==> src/rtl/ysyx_24090012_lsu.sv <==
// Load/store unit between EXU and writeback.
// Takes one memory operation at a time from EXU and runs it as a single bus
// request/response toward data memory. It aligns store lanes, generates byte
// strobes, and sign- or zero-extends load data. The result goes to writeback
// through a valid/ready handshake. Every output is decoded from the FSM state
// and latched data only, so no input reaches an output combinationally.
module ysyx_24090012_lsu (
    input  logic        clk,
    input  logic        rst,
    input  logic        in_valid,
    output logic        in_ready,
    input  logic [31:0] in_addr,
    input  logic [31:0] in_wdata,
    input  logic [3:0]  in_op,
    input  logic [4:0]  in_rd,
    output logic        mem_req_valid,
    input  logic        mem_req_ready,
    output logic [31:0] mem_addr,
    output logic        mem_wen,
    output logic [31:0] mem_wdata,
    output logic [3:0]  mem_wstrb,
    input  logic        mem_rsp_valid,
    input  logic        mem_rsp_err,
    input  logic [31:0] mem_rdata,
    output logic        out_valid,
    input  logic        out_ready,
    output logic [31:0] out_result,
    output logic [4:0]  out_rd,
    output logic        out_rf_wen,
    output logic        out_err
);

    localparam logic [1:0] S_IDLE = 2'd0;
    localparam logic [1:0] S_REQ  = 2'd1;
    localparam logic [1:0] S_WAIT = 2'd2;
    localparam logic [1:0] S_DONE = 2'd3;

    logic [1:0]  state;
    logic [31:0] addr_q;
    logic [31:0] wdata_q;
    logic [31:0] rdata_q;
    logic [3:0]  op_q;
    logic [4:0]  rd_q;
    logic        err_q;

    // The access is illegal if the size is 11, or if the address is not
    // aligned to the access size.
    function automatic logic is_misaligned(input logic [3:0] op, input logic [1:0] a);
        logic bad;
        case (op[1:0])
            2'b00:   bad = 1'b0;
            2'b01:   bad = a[0];
            2'b10:   bad = (a != 2'b00);
            default: bad = 1'b1;
        endcase
        return bad;
    endfunction

    // Byte strobes for a store: a base mask per size, shifted to the addressed lane.
    function automatic logic [3:0] store_strb(input logic [3:0] op, input logic [1:0] a);
        logic [3:0] base;
        case (op[1:0])
            2'b00:   base = 4'b0001;
            2'b01:   base = 4'b0011;
            default: base = 4'b1111;
        endcase
        return base << a;
    endfunction

    // Shift the addressed lane down to bit 0, then extend it to 32 bits.
    function automatic logic [31:0] load_extend(input logic [31:0] rdata, input logic [3:0] op,
                                                input logic [1:0] a);
        logic [31:0] v;
        logic [31:0] r;
        v = rdata >> {a, 3'b000};
        case (op[1:0])
            2'b00:   r = op[2] ? {24'b0, v[7:0]}   : {{24{v[7]}}, v[7:0]};
            2'b01:   r = op[2] ? {16'b0, v[15:0]}  : {{16{v[15]}}, v[15:0]};
            default: r = v;
        endcase
        return r;
    endfunction

    // FSM and operand latches. A misaligned or illegal access skips the bus
    // and goes straight to DONE. A bus response is honoured only in WAIT.
    always_ff @(posedge clk) begin
        if (rst) begin
            state   <= S_IDLE;
            addr_q  <= '0;
            wdata_q <= '0;
            rdata_q <= '0;
            op_q    <= '0;
            rd_q    <= '0;
            err_q   <= 1'b0;
        end else begin
            case (state)
                S_IDLE: begin
                    if (in_valid) begin
                        addr_q  <= in_addr;
                        wdata_q <= in_wdata;
                        op_q    <= in_op;
                        rd_q    <= in_rd;
                        rdata_q <= '0;
                        err_q   <= is_misaligned(in_op, in_addr[1:0]);
                        state   <= is_misaligned(in_op, in_addr[1:0]) ? S_DONE : S_REQ;
                    end
                end
                S_REQ: begin
                    if (mem_req_ready) state <= S_WAIT;
                end
                S_WAIT: begin
                    if (mem_rsp_valid) begin
                        rdata_q <= mem_rdata;
                        err_q   <= mem_rsp_err;
                        state   <= S_DONE;
                    end
                end
                default: begin
                    if (out_ready) state <= S_IDLE;
                end
            endcase
        end
    end

    logic in_req;
    logic is_store;
    logic in_done;
    logic load_ok;

    // Output decode. Payloads are forced to zero outside their valid state.
    always_comb begin
        in_req        = (state == S_REQ);
        in_done       = (state == S_DONE);
        is_store      = op_q[3];
        load_ok       = in_done & ~is_store & ~err_q;

        in_ready      = (state == S_IDLE);
        mem_req_valid = in_req;
        mem_addr      = in_req ? {addr_q[31:2], 2'b00} : 32'd0;
        mem_wen       = in_req & is_store;
        mem_wdata     = (in_req & is_store) ? (wdata_q << {addr_q[1:0], 3'b000}) : 32'd0;
        mem_wstrb     = (in_req & is_store) ? store_strb(op_q, addr_q[1:0]) : 4'd0;

        out_valid     = in_done;
        out_rd        = in_done ? rd_q : 5'd0;
        out_err       = in_done & err_q;
        out_rf_wen    = load_ok;
        out_result    = load_ok ? load_extend(rdata_q, op_q, addr_q[1:0]) : 32'd0;
    end

endmodule

==> config.mk <==
export PLATFORM = ihp-sg13g2
export DESIGN_NAME = ysyx_24090012_lsu
export DESIGN_NICKNAME = d
export VERILOG_FILES = /design/src/rtl/ysyx_24090012_lsu.sv
export SDC_FILE = /design/constraint.sdc
export NUM_CORES = 1
export LEC_CHECK = 0
export ABC_CLOCK_PERIOD_IN_PS = 2090
export BUFFER_PORTS_ARGS = -buffer_cell sg13g2_buf_2
export CAP_MARGIN = 10
export CORE_MARGIN = 30
export CORE_UTILIZATION = 40
export DETAILED_ROUTE_END_ITERATION = 8
export PLACE_DENSITY = 0.7
export SYNTH_ARGS = -nofsm -noshare
export SYNTH_HDL_FRONTEND = slang
export SYNTH_SLANG_ARGS = --single-unit
==> constraint.sdc <==
create_clock -name clk -period 2.09 [get_ports clk]
set_input_delay 0.1045 -clock clk [delete_from_list [all_inputs] [get_ports clk]]
set_output_delay 0.1045 -clock clk [all_outputs]
set_load 0.02 [all_outputs]
==> ihp-sg13g2_excerpts/config.mk <==
# Some lines of ihp-sg13g2/config.mk
# The design's config.mk overrides what is set with ?=.
export DONT_USE_CELLS += \
sg13g2_lgcp_1 \
sg13g2_sighold \
sg13g2_slgcp_1 \
sg13g2_dfrbp_2
export IO_PLACER_V ?= Metal2
export IO_PLACER_H ?= Metal3
export MIN_ROUTING_LAYER    ?= Metal2
export MAX_ROUTING_LAYER    ?= Metal5
==> ihp-sg13g2_excerpts/tech.lef <==
# Some lines of ihp-sg13g2/lef/sg13g2_tech.lef
LAYER Metal1
  TYPE ROUTING ;
  DIRECTION HORIZONTAL ;
  PITCH 0.42 ;
  WIDTH 0.16 ;
END Metal1
LAYER Metal2
  TYPE ROUTING ;
  DIRECTION VERTICAL ;
  PITCH 0.48 ;
  WIDTH 0.20 ;
END Metal2
LAYER Metal3
  TYPE ROUTING ;
  DIRECTION HORIZONTAL ;
  PITCH 0.42 ;
  WIDTH 0.20 ;
END Metal3
LAYER Metal4
  TYPE ROUTING ;
  DIRECTION VERTICAL ;
  PITCH 0.48 ;
  WIDTH 0.20 ;
END Metal4
LAYER Metal5
  TYPE ROUTING ;
  DIRECTION HORIZONTAL ;
  PITCH 0.42 ;
  WIDTH 0.20 ;
END Metal5
# Some lines of ihp-sg13g2/lef/sg13g2_stdcell.lef
SITE CoreSite
  CLASS CORE ;
  SIZE 0.48 BY 3.78 ;
END CoreSite
==> ihp-sg13g2_excerpts/setRC.tcl <==
# Some lines of ihp-sg13g2/setRC.tcl
# Resistance in kohm and capacitance in pF, per um of wire. Final timing uses extracted values instead.
set_layer_rc -layer Metal2 -resistance 2.53519E-03 -capacitance 1.69121E-04
set_layer_rc -layer Metal3 -resistance 1.54329E-03 -capacitance 1.82832E-04
set_layer_rc -layer Metal4 -resistance 6.31424E-04 -capacitance 1.66454E-04
set_layer_rc -layer Metal5 -resistance 6.84051E-04 -capacitance 8.57431E-05
set_wire_rc -signal -resistance 2.07259E-03 -capacitance 1.73072E-04
set_wire_rc -clock -resistance 2.48603E-03 -capacitance 1.44812E-04
==> ihp-sg13g2_excerpts/cells.lib <==
/* Excerpt of the cell library that the flow read, with its values unchanged. It holds, for a
   selection of cell families, the type with the most total area after synthesis of run 1. It also
   covers part of the worst setup path after synthesis of run 1. Some of that path's arcs have their
   delay table, with only the index points near the path's slews and loads. Of an arc's conditions,
   only those that set its delay on the path are kept. Further tables are examples, with their first
   few index points only. Everything else is left out. */
/* ihp-sg13g2/lib/sg13g2_stdcell_typ_1p20V_25C.lib */
library (sg13g2_stdcell_typ_1p20V_25C) {
  delay_model : table_lookup;
  capacitive_load_unit (1,pf);
  leakage_power_unit : "1pW";
  time_unit : "1ns";
  voltage_unit : "1V";
  nom_temperature : 25;
  nom_voltage : 1.2;
  operating_conditions (sg13g2_stdcell_typ_1p20V_25C) {
    process : 1;
    temperature : 25;
    voltage : 1.2;
  }
  lu_table_template (TIMING_DELAY_7x7ds1) {
    variable_1 : input_net_transition;
    variable_2 : total_output_net_capacitance;
  }
  power_lut_template (passive_POWER_7x1ds1) {
    variable_1 : input_transition_time;
  }
  cell (sg13g2_a21o_1) {
    area : 12.7008;
    pin (X) {
      direction : "output";
      function : "((A1*A2)+B1)";
      timing () {
        related_pin : "B1";
        timing_sense : positive_unate;
        timing_type : combinational;
        when : "(A1 * !A2)";
        cell_rise (TIMING_DELAY_7x7ds1) {
          index_1 ("0.0186, 0.0966, 0.174");
          index_2 ("0.001, 0.0234, 0.039");
          values ( \
            "0.0528939, 0.119182, 0.162454", \
            "0.0869486, 0.154797, 0.198204", \
            "0.1082, 0.178382, 0.221807" \
          );
        }
      }
    }
    pin (A1) {
      direction : "input";
      capacitance : 0.00271758;
    }
    pin (A2) {
      direction : "input";
      capacitance : 0.00280734;
    }
    pin (B1) {
      direction : "input";
      capacitance : 0.00263163;
    }
  }
  cell (sg13g2_a21oi_1) {
    area : 9.072;
    cell_leakage_power : 114.477;
    pin (Y) {
      direction : "output";
      function : "!((A1*A2)+B1)";
    }
    pin (A1) {
      direction : "input";
      capacitance : 0.00301392;
    }
    pin (A2) {
      direction : "input";
      capacitance : 0.00304949;
    }
    pin (B1) {
      direction : "input";
      capacitance : 0.00287829;
    }
  }
  cell (sg13g2_buf_8) {
    area : 23.5872;
    pin (X) {
      direction : "output";
      function : "A";
      timing () {
        related_pin : "A";
        timing_sense : positive_unate;
        timing_type : combinational;
        cell_rise (TIMING_DELAY_7x7ds1) {
          index_1 ("0.0186, 0.0966, 0.174, 0.3294, 0.6408");
          index_2 ("0.001, 0.1872");
          values ( \
            "0.0558704, 0.128711", \
            "0.0936785, 0.167695", \
            "0.118276, 0.194256", \
            "0.153844, 0.234287", \
            "0.202884, 0.292883" \
          );
        }
      }
    }
    pin (A) {
      direction : "input";
      capacitance : 0.00856578;
    }
  }
  cell (sg13g2_dfrbpq_1) {
    area : 48.9888;
    cell_leakage_power : 510.516;
    pin (Q) {
      direction : "output";
      function : "IQ";
      timing () {
        related_pin : "CLK";
        timing_sense : non_unate;
        timing_type : rising_edge;
        cell_rise (TIMING_DELAY_7x7ds1) {
          index_1 ("0.0186, 0.0966");
          index_2 ("0.001, 0.0234");
          values ( \
            "0.156312, 0.221556", \
            "0.193883, 0.259702" \
          );
        }
      }
    }
    pin (CLK) {
      direction : "input";
      capacitance : 0.00276968;
      internal_power () {
        rise_power (passive_POWER_7x1ds1) {
          index_1 ("0.0186, 0.0966");
          values ( \
            "0.0110468, 0.0106605" \
          );
        }
      }
    }
    pin (D) {
      direction : "input";
      capacitance : 0.00141962;
    }
    pin (RESET_B) {
      direction : "input";
      capacitance : 0.00508666;
    }
    ff (IQ,IQN) {
      clear : "RESET_B'";
      clocked_on : "CLK";
      next_state : "D";
    }
  }
  cell (sg13g2_mux2_1) {
    area : 18.144;
    cell_leakage_power : 246.339;
    pin (X) {
      direction : "output";
      function : "(!S*A0)+(S*A1)";
    }
    pin (A0) {
      direction : "input";
      capacitance : 0.00278055;
    }
    pin (A1) {
      direction : "input";
      capacitance : 0.00288461;
    }
    pin (S) {
      direction : "input";
      capacitance : 0.00505031;
    }
  }
  cell (sg13g2_nand2_1) {
    area : 7.2576;
    cell_leakage_power : 81.2456;
    pin (Y) {
      direction : "output";
      function : "!(A*B)";
    }
    pin (A) {
      direction : "input";
      capacitance : 0.00288593;
    }
    pin (B) {
      direction : "input";
      capacitance : 0.00297812;
    }
  }
  cell (sg13g2_nand2_2) {
    area : 10.8864;
    pin (Y) {
      direction : "output";
      function : "!(A*B)";
      timing () {
        related_pin : "B";
        timing_sense : negative_unate;
        timing_type : combinational;
        cell_fall (TIMING_DELAY_7x7ds1) {
          index_1 ("0.0186, 0.0966, 0.174");
          index_2 ("0.001, 0.0468");
          values ( \
            "0.0335398, 0.133185", \
            "0.0573555, 0.170153", \
            "0.0707263, 0.201703" \
          );
        }
      }
    }
    pin (A) {
      direction : "input";
      capacitance : 0.00559162;
    }
    pin (B) {
      direction : "input";
      capacitance : 0.00571313;
    }
  }
  cell (sg13g2_nor4_2) {
    area : 21.7728;
    pin (Y) {
      direction : "output";
      function : "!(A+B+C+D)";
      timing () {
        related_pin : "A";
        timing_sense : negative_unate;
        timing_type : combinational;
        cell_rise (TIMING_DELAY_7x7ds1) {
          index_1 ("0.0186, 0.0966");
          index_2 ("0.001, 0.0468");
          values ( \
            "0.111204, 0.386114", \
            "0.13666, 0.41212" \
          );
        }
      }
    }
    pin (A) {
      direction : "input";
      capacitance : 0.00575888;
    }
    pin (B) {
      direction : "input";
      capacitance : 0.00571716;
    }
    pin (C) {
      direction : "input";
      capacitance : 0.00567206;
    }
    pin (D) {
      direction : "input";
      capacitance : 0.00553397;
    }
  }
  cell (sg13g2_or3_1) {
    area : 12.7008;
    pin (X) {
      direction : "output";
      function : "(A+B+C)";
      timing () {
        related_pin : "C";
        timing_sense : positive_unate;
        timing_type : combinational;
        cell_fall (TIMING_DELAY_7x7ds1) {
          index_1 ("0.0186, 0.0966, 0.174");
          index_2 ("0.001, 0.0234, 0.039");
          values ( \
            "0.11264, 0.18736, 0.225768", \
            "0.141305, 0.216676, 0.254781", \
            "0.164365, 0.241043, 0.27962" \
          );
        }
      }
    }
    pin (A) {
      direction : "input";
      capacitance : 0.00259423;
    }
    pin (B) {
      direction : "input";
      capacitance : 0.00252763;
    }
    pin (C) {
      direction : "input";
      capacitance : 0.00240308;
    }
  }
}
== The excerpt's cells in the synthesized netlist of run 1 ==
Cells by type
  dfrbpq_1: count 108, area of all instances 5290.8 um^2
  nand2_1: count 181, area of all instances 1313.6 um^2
  a21oi_1: count 119, area of all instances 1079.6 um^2
  mux2_1: count 41, area of all instances 743.9 um^2
  a21o_1: count 17, area of all instances 215.9 um^2
  buf_8: count 3, area of all instances 70.8 um^2
  nor4_2: count 2, area of all instances 43.5 um^2
  or3_1: count 1, area of all instances 12.7 um^2
  nand2_2: count 1, area of all instances 10.9 um^2
  other types (21): count 279, area of all instances 2440.1 um^2
  all cells: count 752, area of all instances 11221.8 um^2

== Slew, load and delay along the worst setup path after synthesis of run 1 ==
Ideal clock, no wire load.
Launch
  path kind: register -> output
  launch clock arrival: 0.0000 ns
Arc by arc
  dfrbpq_1: arc CLK -> Q, transitions rise -> rise, input slew 0.0000 ns, load capacitance 0.0087 pF, arc delay 0.1698 ns
  buf_8: arc A -> X, transitions rise -> rise, input slew 0.0467 ns, load capacitance 0.0307 pF, arc delay 0.0812 ns
  nand2_2: arc B -> Y, transitions rise -> fall, input slew 0.0300 ns, load capacitance 0.0136 pF, arc delay 0.0650 ns
  or3_1: arc C -> X, transitions fall -> fall, input slew 0.0537 ns, load capacitance 0.0081 pF, arc delay 0.1492 ns
  nor4_2: arc A -> Y, transitions fall -> rise, input slew 0.0496 ns, load capacitance 0.0249 pF, arc delay 0.2648 ns
  buf_8: arc A -> X, transitions rise -> rise, input slew 0.2664 ns, load capacitance 0.0270 pF, arc delay 0.1504 ns
  a21o_1: arc B1 -> X, transitions rise -> rise, input slew 0.0382 ns, load capacitance 0.0200 pF, arc delay 0.1180 ns
At the end point
  arrival: 0.9983 ns
  data required time: 1.9855 ns
  path slack: 0.9872 ns

==> results_dict.tcl, run 1 <==
set metrics [dict create \
    critical_path.endpoint_type "primary output" \
    area_growth_pct 47.4 \
    die_y_um 227 \
    critical_path.n_buffers_inverters 3 \
    max_capacitance_violation_count 0 \
    max_slew_margin 0.825 \
    timing.critical_path.from_type "register" \
    period_needed_ns 1.80 \
    clock_tree_from_tritoncts "done" \
    status "finished with violations" \
    synth_ff_type "sg13g2_dfrbpq_1" \
    synth.avg_cell_area_um2 14.9 \
    ys_seq_elements 108 \
    drtAntennaViolNets 0 \
    failing_checks "fanout limit" \
    ir_worst_vdd_mv 9.57 \
    drt-pass1-iter-count 5 \
    worstPathRequired_ns 1.99 \
    clock_path_buffers 2 \
    layout.nets 1335 \
    floorplan.initialDensity 0.404 \
    latest_clock_arrival_within_the_worst_skew_pair_ns 0.30 \
    drv_slew 0 \
    setup-violations-final 0 \
    cell_class_contributing_the_biggest_share_of_worst_path_delay "buffers and inverters" \
    pin_count_of_the_biggest_net_entering_global_routing 17 \
    cts_root_buffer "sg13g2_buf_8" \
    htree_num_levels 4 \
    r2r_setup_slack_ns 0.36 \
    worstPathArrival_ns 1.69 \
    dr.first_iter.drc_count 380 \
    pwr_density_cell_nw_per_um2 334 \
    detail_route.drc_violations 0 \
    global_route.usage.total 0.0851 \
    detailedPlacementHpwl_mm 26.5 \
    via_count 6545 \
    first_pass_grt_wire_length_mm 49.4 \
    timing.clock.skew_ns 0.0107 \
    synth_cell_type_count 30 \
    critical_path_cell_count 7 \
    number_of_max_fanout_violations_in_the_final_report 1 \
    worst_r2r_startpoint "state[0]" \
    io_buffer_count 220 \
    row_count 44 \
    startpoint "addr_q[1]" \
    post-layout-total-power_w 0.00552 \
    antenna-diode-count 0 \
    first_global_vias 6798 \
    gp_congestion 0.582 \
    drive_gt1_frac 0.201 \
    critical-path-top-cell-by-count "sg13g2_buf_1" \
    postSynthCellCount 752 \
    clkSlewWorstSetupHoldPaths_ns 0.03 \
    hp-class "primary input to register" \
    nWellTaps 0 \
    core_region_area_um2 27800 \
    cts_repair_resize_count 0 \
    design.die.area_um2 51800 \
    critical-path-slowest-cell "sg13g2_nor4_2" \
    final_hold_viol_count 0 \
    numClockSinks 108 \
    cp_cell_sequence "buf_1 > mux2_1 > nor2_1 > nor4_2 > buf_1 > a21o_1 > buf_2" \
    antenna_violations_before_repair 0 \
    detail_route.wl_per_cell_um 27.5 \
    yosysSeqAreaShare 0.471 \
    setup_total_negative_slack_ns 0 \
    design.portCount 223 \
    layout_worst_path_cycle_share 0.860 \
    timing.fmax_mhz 556 \
    max_stage_delay_ns 0.38 \
    yosysWarningCount 1 \
    max_slew.worst_pin.slew_ns 0.438 \
    fp.dieW_um 227 \
    grt_setup_unrepaired "false" \
    routed_wl_mm 33.6 \
    avgViaCountPerCell 5.34 \
    regToRegEndpoint "addr_q[25]" \
    cts-buffers-inserted 17 \
    worstRegToRegCells 8 \
    critical_path_peak_fanout 8 \
    p_leak_nw 811 \
    path_class "register to primary output" \
    timing.critical_path.to "out_result[20]" \
    synth_area_um2 11200 \
    global_route_total_overflow 0 \
]
-- cell usage in the layout (no fill, tap or decap) --
cell	count
sg13g2_buf_2	223
sg13g2_nand2_1	181
sg13g2_a21oi_1	119
sg13g2_dfrbpq_1	108
sg13g2_tiehi	108
sg13g2_dlygate4sd3_1	106
sg13g2_buf_1	87
sg13g2_nor2_1	61
sg13g2_and2_1	53
sg13g2_mux2_1	41
sg13g2_nand3_1	33
sg13g2_nor3_1	17
sg13g2_a21o_1	17
sg13g2_buf_16	16
sg13g2_a221oi_1	11
sg13g2_inv_1	9
sg13g2_a22oi_1	8
sg13g2_nor2b_1	5
sg13g2_nand2b_1	5
sg13g2_nor4_2	2
sg13g2_o21ai_1	2
sg13g2_nor2_2	2
sg13g2_nand3b_1	2
sg13g2_tielo	2
sg13g2_nand2_2	1
sg13g2_or3_1	1
sg13g2_inv_2	1
sg13g2_xnor2_1	1
sg13g2_mux4_1	1
sg13g2_or2_1	1
sg13g2_buf_8	1
-- how the worst min path moves through the flow --
| stage | from | to | slack (ns) | cells after the start |
|---|---|---|---|---|
| floorplan | out_ready | state[1] | 0.19 | 1 |
| global placement | in_addr[26] | addr_q[26] | 0.28 | 3 |
| detailed placement | in_addr[25] | addr_q[25] | 0.28 | 3 |
| CTS | mem_rdata[8] | rdata_q[8] | 0.001 | 3 |
| global route | mem_rsp_err | err_q | 0.001 | 3 |
| finish | in_op[0] | op_q[0] | 0.02 | 3 |
-- registers in the layout, summed over array words and instances, names as in the netlist --
| name | flops |
|---|---|
| addr_q | 32 |
| rdata_q | 32 |
| wdata_q | 32 |
| rd_q | 5 |
| op_q | 4 |
| state | 2 |
| err_q | 1 |
-- logic make-up after synthesis --
| family | Yosys count | synth area share |
|---|---|---|
| DFF | 108 | 0.471 |
| and+or+nand+nor | 364 | 0.259 |
| AOI/OAI and AO/OA | 157 | 0.139 |
| muxes | 42 | 0.0697 |
| xor gates and xnor gates | 1 | 0.00129 |
| other | 2 | 0.00129 |
| buffers and inverters | 78 | 0.0584 |
-- Yosys cell counts (5+ instances only) --
cell	count	share of area
sg13g2_nand2_1	181	0.12
sg13g2_a21oi_1	119	0.096
sg13g2_dfrbpq_1	108	0.47
sg13g2_nor2_1	61	0.039
sg13g2_and2_1	53	0.043
sg13g2_buf_1	45	0.029
sg13g2_mux2_1	41	0.066
sg13g2_nand3_1	33	0.027
sg13g2_buf_2	23	0.019
sg13g2_a21o_1	17	0.019
sg13g2_nor3_1	17	0.014
sg13g2_a221oi_1	11	0.014
sg13g2_a22oi_1	8	0.0077
sg13g2_inv_1	5	0.0024
sg13g2_nand2b_1	5	0.0040
sg13g2_nor2b_1	5	0.0040
-- per-stage QoR --
step	std cells	cell area [um^2]	hold slack, ns	util	setup WS [ns]
floorplan	860	12000	0.191	-	0.987
global placement	1098	14000	0.276	0.505	0.667
detailed placement	1098	14000	0.278	0.505	0.630
CTS	1224	16500	0.00141	0.595	0.297
global route	1225	16500	0.00114	0.595	0.155
finish	1225	16500	0.0178	0.595	0.293
-- layer usage --
layer / wire (um) / GRT usage
Metal4: 1030 / 0.00271
Metal5: 0 / 0
Metal2: 18100 / 0.216
Metal3: 14500 / 0.131
-- cell type report --
class | instances | area, um^2
Fill cell | 1508 | 11200
Clock inverter | 4 | 21.8
Inverter | 6 | 34.5
Tie cell | 110 | 798
Clock buffer | 17 | 749
Sequential cell | 108 | 5290
Multi-Input combinational cell | 564 | 5260
Timing Repair Buffer | 416 | 4390
-- report_power, final --
part	internal (W)	switching (W)	total, W
Sequential	0.00296	0.0000627	0.00302
Combinational	0.000352	0.000389	0.000741
Clock	0.00115	0.000601	0.00175
Total	0.00446	0.00105	0.00552
-- worst register-to-register path: stages, from the launching register on --
cell,delay (ns)
sg13g2_dfrbpq_1,0.20
sg13g2_buf_1,0.13
sg13g2_nor2_1,0.12
sg13g2_nand2_1,0.23
sg13g2_buf_1,0.22
sg13g2_buf_1,0.18
sg13g2_nand2_1,0.07
sg13g2_a21oi_1,0.07
sg13g2_dlygate4sd3_1,0.39
-- timing repair --
action,4_1_cts,5_1_grt
setup buffers,0,0
hold buffers,105,1
endpoints found under the hold margin,102,1
Power figures use the tool's default switching activity.
==> run 2, diff against run 1 <==
Settings changed: CTS_BUF_LIST from default to sg13g2_buf_8, SLEW_MARGIN from default to 20.
==> run 2 against run 1 <==
The run still ends with fanout limit unresolved; cell count shrank 8.2%; highest routed layer unchanged; largest cell class unchanged; worst hold slack improved by 0.019 ns; flip-flop and latch count is the same; worst setup slack better by 0.056 ns.
==> results_dict.tcl, run 2 (synthesis results as in run 1) <==
set metrics [dict create \
    status "finished with violations" \
    failing_checks "fanout limit" \
    worstPathArrival_ns 1.64 \
    number_of_max_fanout_violations_in_the_final_report 1 \
    antenna-diode-count 0 \
    via_count 6106 \
    timing.fmax_mhz 574 \
    post-place-ws_ns 0.630 \
    global_route.usage.total 0.0794 \
    nWellTaps 0 \
    path_class "register to primary output" \
    clock_path_buffers 2 \
    numClockSinks 108 \
    combinationalPowerShare 0.130 \
    fp.dieW_um 227 \
    cts_repair_resize_count 0 \
    nFillCells 1697 \
    postLayoutSetupSlackWorst_ns 0.349 \
    timing.clock.skew_ns 0.00580 \
    detailedPlacementHpwl_mm 26.5 \
    max_stage_delay_ns 0.38 \
    core_region_area_um2 27800 \
    timing.critical_path.from_type "register" \
    first_pass_grt_wire_length_mm 45.6 \
    grt_setup_unrepaired "false" \
    highest_count_cells_in_the_layout_ignoring_fill_and_taps "sg13g2_buf_2 (223), sg13g2_nand2_1 (181), sg13g2_a21oi_1 (119)" \
    layout.nets 1234 \
    critical-path-top-cell-by-count "sg13g2_buf_1" \
    power_frac_seq 0.637 \
    max_capacitance_violation_count 0 \
    htree_num_levels 4 \
    ir_worst_vdd_mv 6.54 \
    pin_count_of_the_biggest_net_entering_global_routing 17 \
    p_leak_nw 879 \
    global_route_total_overflow 0 \
    critical_path_peak_fanout 8 \
    design.die.area_um2 51800 \
    cp_cell_sequence "buf_1 > mux2_1 > nor2_1 > nor4_2 > buf_1 > a21o_1 > buf_2" \
    drtAntennaViolNets 0 \
    io_buffer_count 220 \
    detail_route.wl_per_cell_um 28.0 \
    dr.first_iter.drc_count 328 \
    critical_path.endpoint_type "primary output" \
    setup_total_negative_slack_ns 0 \
    sw_frac_of_total 0.197 \
    cts-buffers-inserted 17 \
    pwr_density_cell_nw_per_um2 326 \
    hold-worst-slack_ns 0.0365 \
    final_hold_viol_count 0 \
    mostFrequentLayoutCell "sg13g2_buf_2" \
    drive_gt1_frac 0.219 \
    first_global_vias 6255 \
    clock_tree_from_tritoncts "done" \
    clock_power_share 0.233 \
    row_count 44 \
    die_y_um 227 \
    max_slew.worst_pin.slew_ns 0.437 \
    period_needed_ns 1.74 \
    floorplan.initialDensity 0.404 \
    gp_congestion 0.582 \
    design.portCount 223 \
    setup-violations-final 0 \
    antenna_violations_before_repair 0 \
    area_growth_pct 29.6 \
    critical-path-slowest-cell "sg13g2_nor4_2" \
    cts_root_buffer "sg13g2_buf_8" \
    largestRegisters "addr_q x32, rdata_q x32, wdata_q x32" \
    layout_worst_path_cycle_share 0.833 \
    clkSlewWorstSetupHoldPaths_ns 0.04 \
    max_slew_margin 0.826 \
    drv_slew 0 \
    int_pwr_w 0.00381 \
    netSwitchingPower_w 0.000931 \
    hp-class "primary input to register" \
    latest_clock_arrival_within_the_worst_skew_pair_ns 0.23 \
    worstPathRequired_ns 1.99 \
    drt-pass1-iter-count 4 \
    detail_route.drc_violations 0 \
    routed_wl_mm 31.5 \
    avgViaCountPerCell 5.43 \
]
-- run 2: changes by cell type in the layout (fill, tap and decap cells not counted) --
cell,delta
sg13g2_dlygate4sd3_1,-101
sg13g2_buf_8,+16
sg13g2_buf_16,-16
-- run 2: power groups by stage --
stage	logic, W	registers [W]	clock network [W]
finish	0.000614	0.00302	0.00110
global route	0.000681	0.00303	0.00121
CTS	0.000604	0.00302	0.00114
detailed placement	0.000602	0.00305	0
global placement	0.000596	0.00305	0
floorplan	0.000410	0.00302	0
-- run 2: final timing paths --
path                                  endpoint  slack (ns)       start  cells past startpoint
worst min register to register      addr_q[18]        0.30  addr_q[18]                      2
worst min-delay path                  state[1]        0.04   out_ready                      2
worst max register to register     rdata_q[15]        0.68    state[1]                      6
worst max-delay path            out_result[31]        0.35   addr_q[1]                      7
-- run 2: cell type report --
type | count | area (um^2) | area share
flip-flops and latches | 108 | 5290 | 0.364
multi-input cells | 564 | 5260 | 0.362
repair buffers | 315 | 2740 | 0.188
tie cells | 110 | 798 | 0.0549
clock buffers | 17 | 401 | 0.0276
inverters | 6 | 34.5 | 0.00237
clock inverters | 4 | 21.8 | 0.00150
-- run 2: through the flow --
step,cell area (um^2),std cells,power (W),utilization
final,14500,1124,0.00474,0.524
after global routing,14500,1124,0.00492,0.524
after CTS,14500,1119,0.00477,0.521
after detailed placement,14000,1098,0.00365,0.505
after global placement,14000,1098,0.00364,0.505
after floorplan,12000,860,0.00343,-
-- run 2: layer usage --
metal,vias up,global-route usage,wire (um)
Metal5,-,0,0
Metal4,0,0,729
Metal3,91,0.126,14100
Metal2,2793,0.199,16700
Metal1,3222,-,-
-- run 2: critical path, delay by kind of cell, from the launching register on --
family | cells | cell delay (ns)
compound gates | 1 | 0.10
buf+inv | 3 | 0.50
flops | 1 | 0.21
mux | 1 | 0.16
simple gates | 2 | 0.44
-- run 2: what timing repair did --
| item | CTS | global route |
|---|---|---|
| hold buffers | 0 | 5 |
| setup buffers | 0 | 0 |
| setup endpoints to repair | 0 | 0 |
| hold endpoints to repair | 0 | 5 |
==> run 3, diff against run 2 <==
Settings changed: ABC_AREA from default to 1, ABC_CLOCK_PERIOD_IN_PS 2090 to 1500, PLACE_DENSITY 0.7 to 0.73.
Clock period 2.09 ns to 1.5 ns, I/O delays scaled along.
==> run 3 against run 2 <==
The run still ends with fanout limit unresolved; combinational power increased to 3.2 times the previous value; core utilization increased by 1.3 points; clock power increased by 40%; clock skew decreased by 0.0021 ns; critical endpoint is now out_result[21]; register-to-register slack got worse by 0.49 ns; highest routed layer is now Metal5; worst hold slack got worse by 0.016 ns; via count increased by 6.9%; critical path depth increased by 1; area after synthesis increased by 1.3%; first-iteration DRC count increased by 7.3%.
==> results_dict.tcl, run 3 <==
set metrics [dict create \
    status "finished with violations" \
    failing_checks "fanout limit" \
    floorplan.initialDensity 0.407 \
    first_global_vias 6774 \
    nWellTaps 0 \
    io_buffer_count 220 \
    global_route_total_overflow 0 \
    finalInstanceArea_um2 15000 \
    p_leak_nw 869 \
    hold-worst-slack_ns 0.0202 \
    path_class "register to primary output" \
    nFillCells 1704 \
    final_hold_viol_count 0 \
    gp_congestion 0.588 \
    highest_count_cells_in_the_layout_ignoring_fill_and_taps "sg13g2_buf_2 (237), sg13g2_o21ai_1 (159), sg13g2_a21oi_1 (136)" \
    netlist_top_cells_area "sg13g2_dfrbpq_1 (47%), sg13g2_o21ai_1 (13%), sg13g2_a21oi_1 (11%)" \
    timing.clock.skew_ns 0.00373 \
    critical_path.endpoint_type "primary output" \
    synth_cell_type_count 25 \
    setup-violations-final 0 \
    cts-buffers-inserted 17 \
    detailedPlacementHpwl_mm 27.6 \
    placed_cells_incl_taps 1190 \
    design.portCount 223 \
    clock_path_buffers 2 \
    yosys.area.top_type_share 0.465 \
    dr_wl_metal3_mm 15.6 \
    r2r_setup_slack_ns 0.19 \
    regToRegEndpoint "rdata_q[15]" \
    pwr_density_cell_nw_per_um2 548 \
    pin_count_of_the_biggest_net_entering_global_routing 17 \
    worst_r2r_startpoint "state[1]" \
    synthDominantAreaCellType "sg13g2_dfrbpq_1" \
    via_count 6530 \
    core_region_area_um2 27900 \
    max_slew_margin 0.897 \
    max_slew.worst_pin.slew_ns 0.257 \
    postSynthCellCount 830 \
    drtAntennaViolNets 0 \
    cts_root_buffer "sg13g2_buf_8" \
    critical-path-top-cell-by-count "sg13g2_buf_2" \
    drt-metal2-wl_mm 15.8 \
    grt_setup_unrepaired "true" \
    place_area_um2 14400 \
    antenna_violations_before_repair 0 \
    global_route.usage.total 0.0807 \
    synth_ff_type "sg13g2_dfrbpq_1" \
    ir_worst_vdd_mv 21.2 \
    area_growth_pct 31.9 \
    layout_worst_path_cycle_share 0.920 \
    ys_seq_elements 108 \
    layout.nets 1331 \
    metal4WireLength_um 794 \
    yosysSeqAreaShare 0.465 \
    worstRegToRegCells 7 \
    latest_clock_arrival_within_the_worst_skew_pair_ns 0.24 \
    numClockSinks 108 \
    fp.dieW_um 229 \
    htree_num_levels 4 \
    clkSlewWorstSetupHoldPaths_ns 0.03 \
    detail_route.drc_violations 0 \
    worstPathRequired_ns 1.42 \
    routed_wl_mm 32.3 \
    top_layer "Metal5" \
    timing.critical_path.from_type "register" \
    most_instantiated_cells_after_synthesis "sg13g2_o21ai_1 (159), sg13g2_a21oi_1 (136), sg13g2_nand2_1 (111)" \
    post-layout-total-power_w 0.00822 \
    synth_area_um2 11400 \
    avgViaCountPerCell 5.35 \
    holdPathStages 3 \
    clock_tree_from_tritoncts "done" \
    cp_cell_sequence "buf_8 > buf_2 > buf_2 > mux2_1 > nand2_1 > nor2b_2 > nor2b_2 > buf_2" \
    row_count 44 \
    hp-class "primary input to register" \
    hp-start "mem_rdata[30]" \
    synth.avg_cell_area_um2 13.7 \
    dr.first_iter.drc_count 352 \
    endpoint_with_the_worst_hold_slack "rdata_q[30]" \
    die_y_um 229 \
    drt-pass1-iter-count 4 \
    number_of_max_fanout_violations_in_the_final_report 1 \
    fin_cells 1221 \
    critical-path-slowest-cell "sg13g2_dfrbpq_1" \
    max_capacitance_violation_count 0 \
    drive_gt1_frac 0.248 \
    yosysWarningCount 1 \
    synth.most_common_cell "sg13g2_o21ai_1" \
    worstPathArrival_ns 1.31 \
    largestRegisters "addr_q x32, rdata_q x32, wdata_q x32" \
    max_stage_delay_ns 0.22 \
    mostFrequentLayoutCell "sg13g2_buf_2" \
    critical_path_peak_fanout 8 \
    detail_route.wl_per_cell_um 26.4 \
    first_pass_grt_wire_length_mm 46.7 \
    period_needed_ns 1.38 \
    timing.fmax_mhz 724 \
    design.die.area_um2 52300 \
    antenna-diode-count 0 \
    drv_slew 0 \
]
[run 3: worst max-delay path: cells and delay by family (launching register included)]
| family | cells | cell delay [ns] |
|---|---|---|
| buffers and inverters | 4 | 0.46 |
| flip-flops | 1 | 0.22 |
| AND/OR/NAND/NOR | 3 | 0.19 |
| multiplexers | 1 | 0.21 |
[run 3: kinds of logic (layout without fill, tap and decap cells)]
logic type             Yosys count  count (layout)  share of synthesized area
other                            2             110                    0.00128
flip-flops                     108             108                      0.465
AO/OA/AOI/OAI                  296             296                      0.237
buffers and inverters          161             444                      0.100
multiplexers                     7               7                     0.0112
AND/OR/NAND/NOR                256             256                      0.186
[run 3: layout make-up]
| type | count | area [um^2] | area share |
|---|---|---|---|
| Timing Repair Buffer | 329 | 3000 | 0.200 |
| Sequential cell | 108 | 5290 | 0.353 |
| Clock inverter | 4 | 21.8 | 0.00145 |
| Clock buffer | 17 | 401 | 0.0267 |
| Inverter | 94 | 541 | 0.0361 |
| Tie cell | 110 | 798 | 0.0532 |
| Multi-Input combinational cell | 559 | 4940 | 0.330 |
[run 3: how the worst max path moves through the flow]
stage | startpoint | endpoint | slack (ns) | cells after the start
final | addr_q[0] | out_result[21] | 0.12 | 8
after global routing | state[1] | mem_wdata[28] | -0.008 | 9
after CTS | addr_q[0] | mem_wdata[25] | 0.009 | 8
after detailed placement | state[0] | rdata_q[15] | 0.21 | 7
after global placement | addr_q[1] | out_result[20] | 0.26 | 8
after floorplan | state[0] | mem_wdata[0] | 0.40 | 9
[run 3: what timing repair did]
| item | 4_1_cts | 5_1_grt |
|---|---|---|
| hold buffers | 6 | 4 |
| setup buffers | 0 | 0 |
| resized for setup | 4 | 17 |
| hold endpoints to repair | 8 | 4 |
| endpoints found under the setup margin | 21 | 59 |
| pin swaps | 0 | 2 |
[run 3: report_power, final]
group / internal [W] / total (W) / switching [W]
clock: 0.000835 / 0.00154 / 0.000700
sequential: 0.00454 / 0.00471 / 0.000166
combinational: 0.000733 / 0.00198 / 0.00124
[run 3: stage by stage]
step / worst slack (ns) / setup TNS, ns / util
after floorplan: 0.399 / 0 / -
after global placement: 0.263 / 0 / 0.514
after detailed placement: 0.214 / 0 / 0.514
after CTS: 0.00948 / 0 / 0.533
after global routing: -0.00760 / -0.0173 / 0.537
final: 0.120 / 0 / 0.537
[run 3: layer usage]
metal	global-route usage	vias up
Metal1	-	3456
Metal2	0.186	2952
Metal3	0.141	120
Metal4	0	2
Metal5	0	-
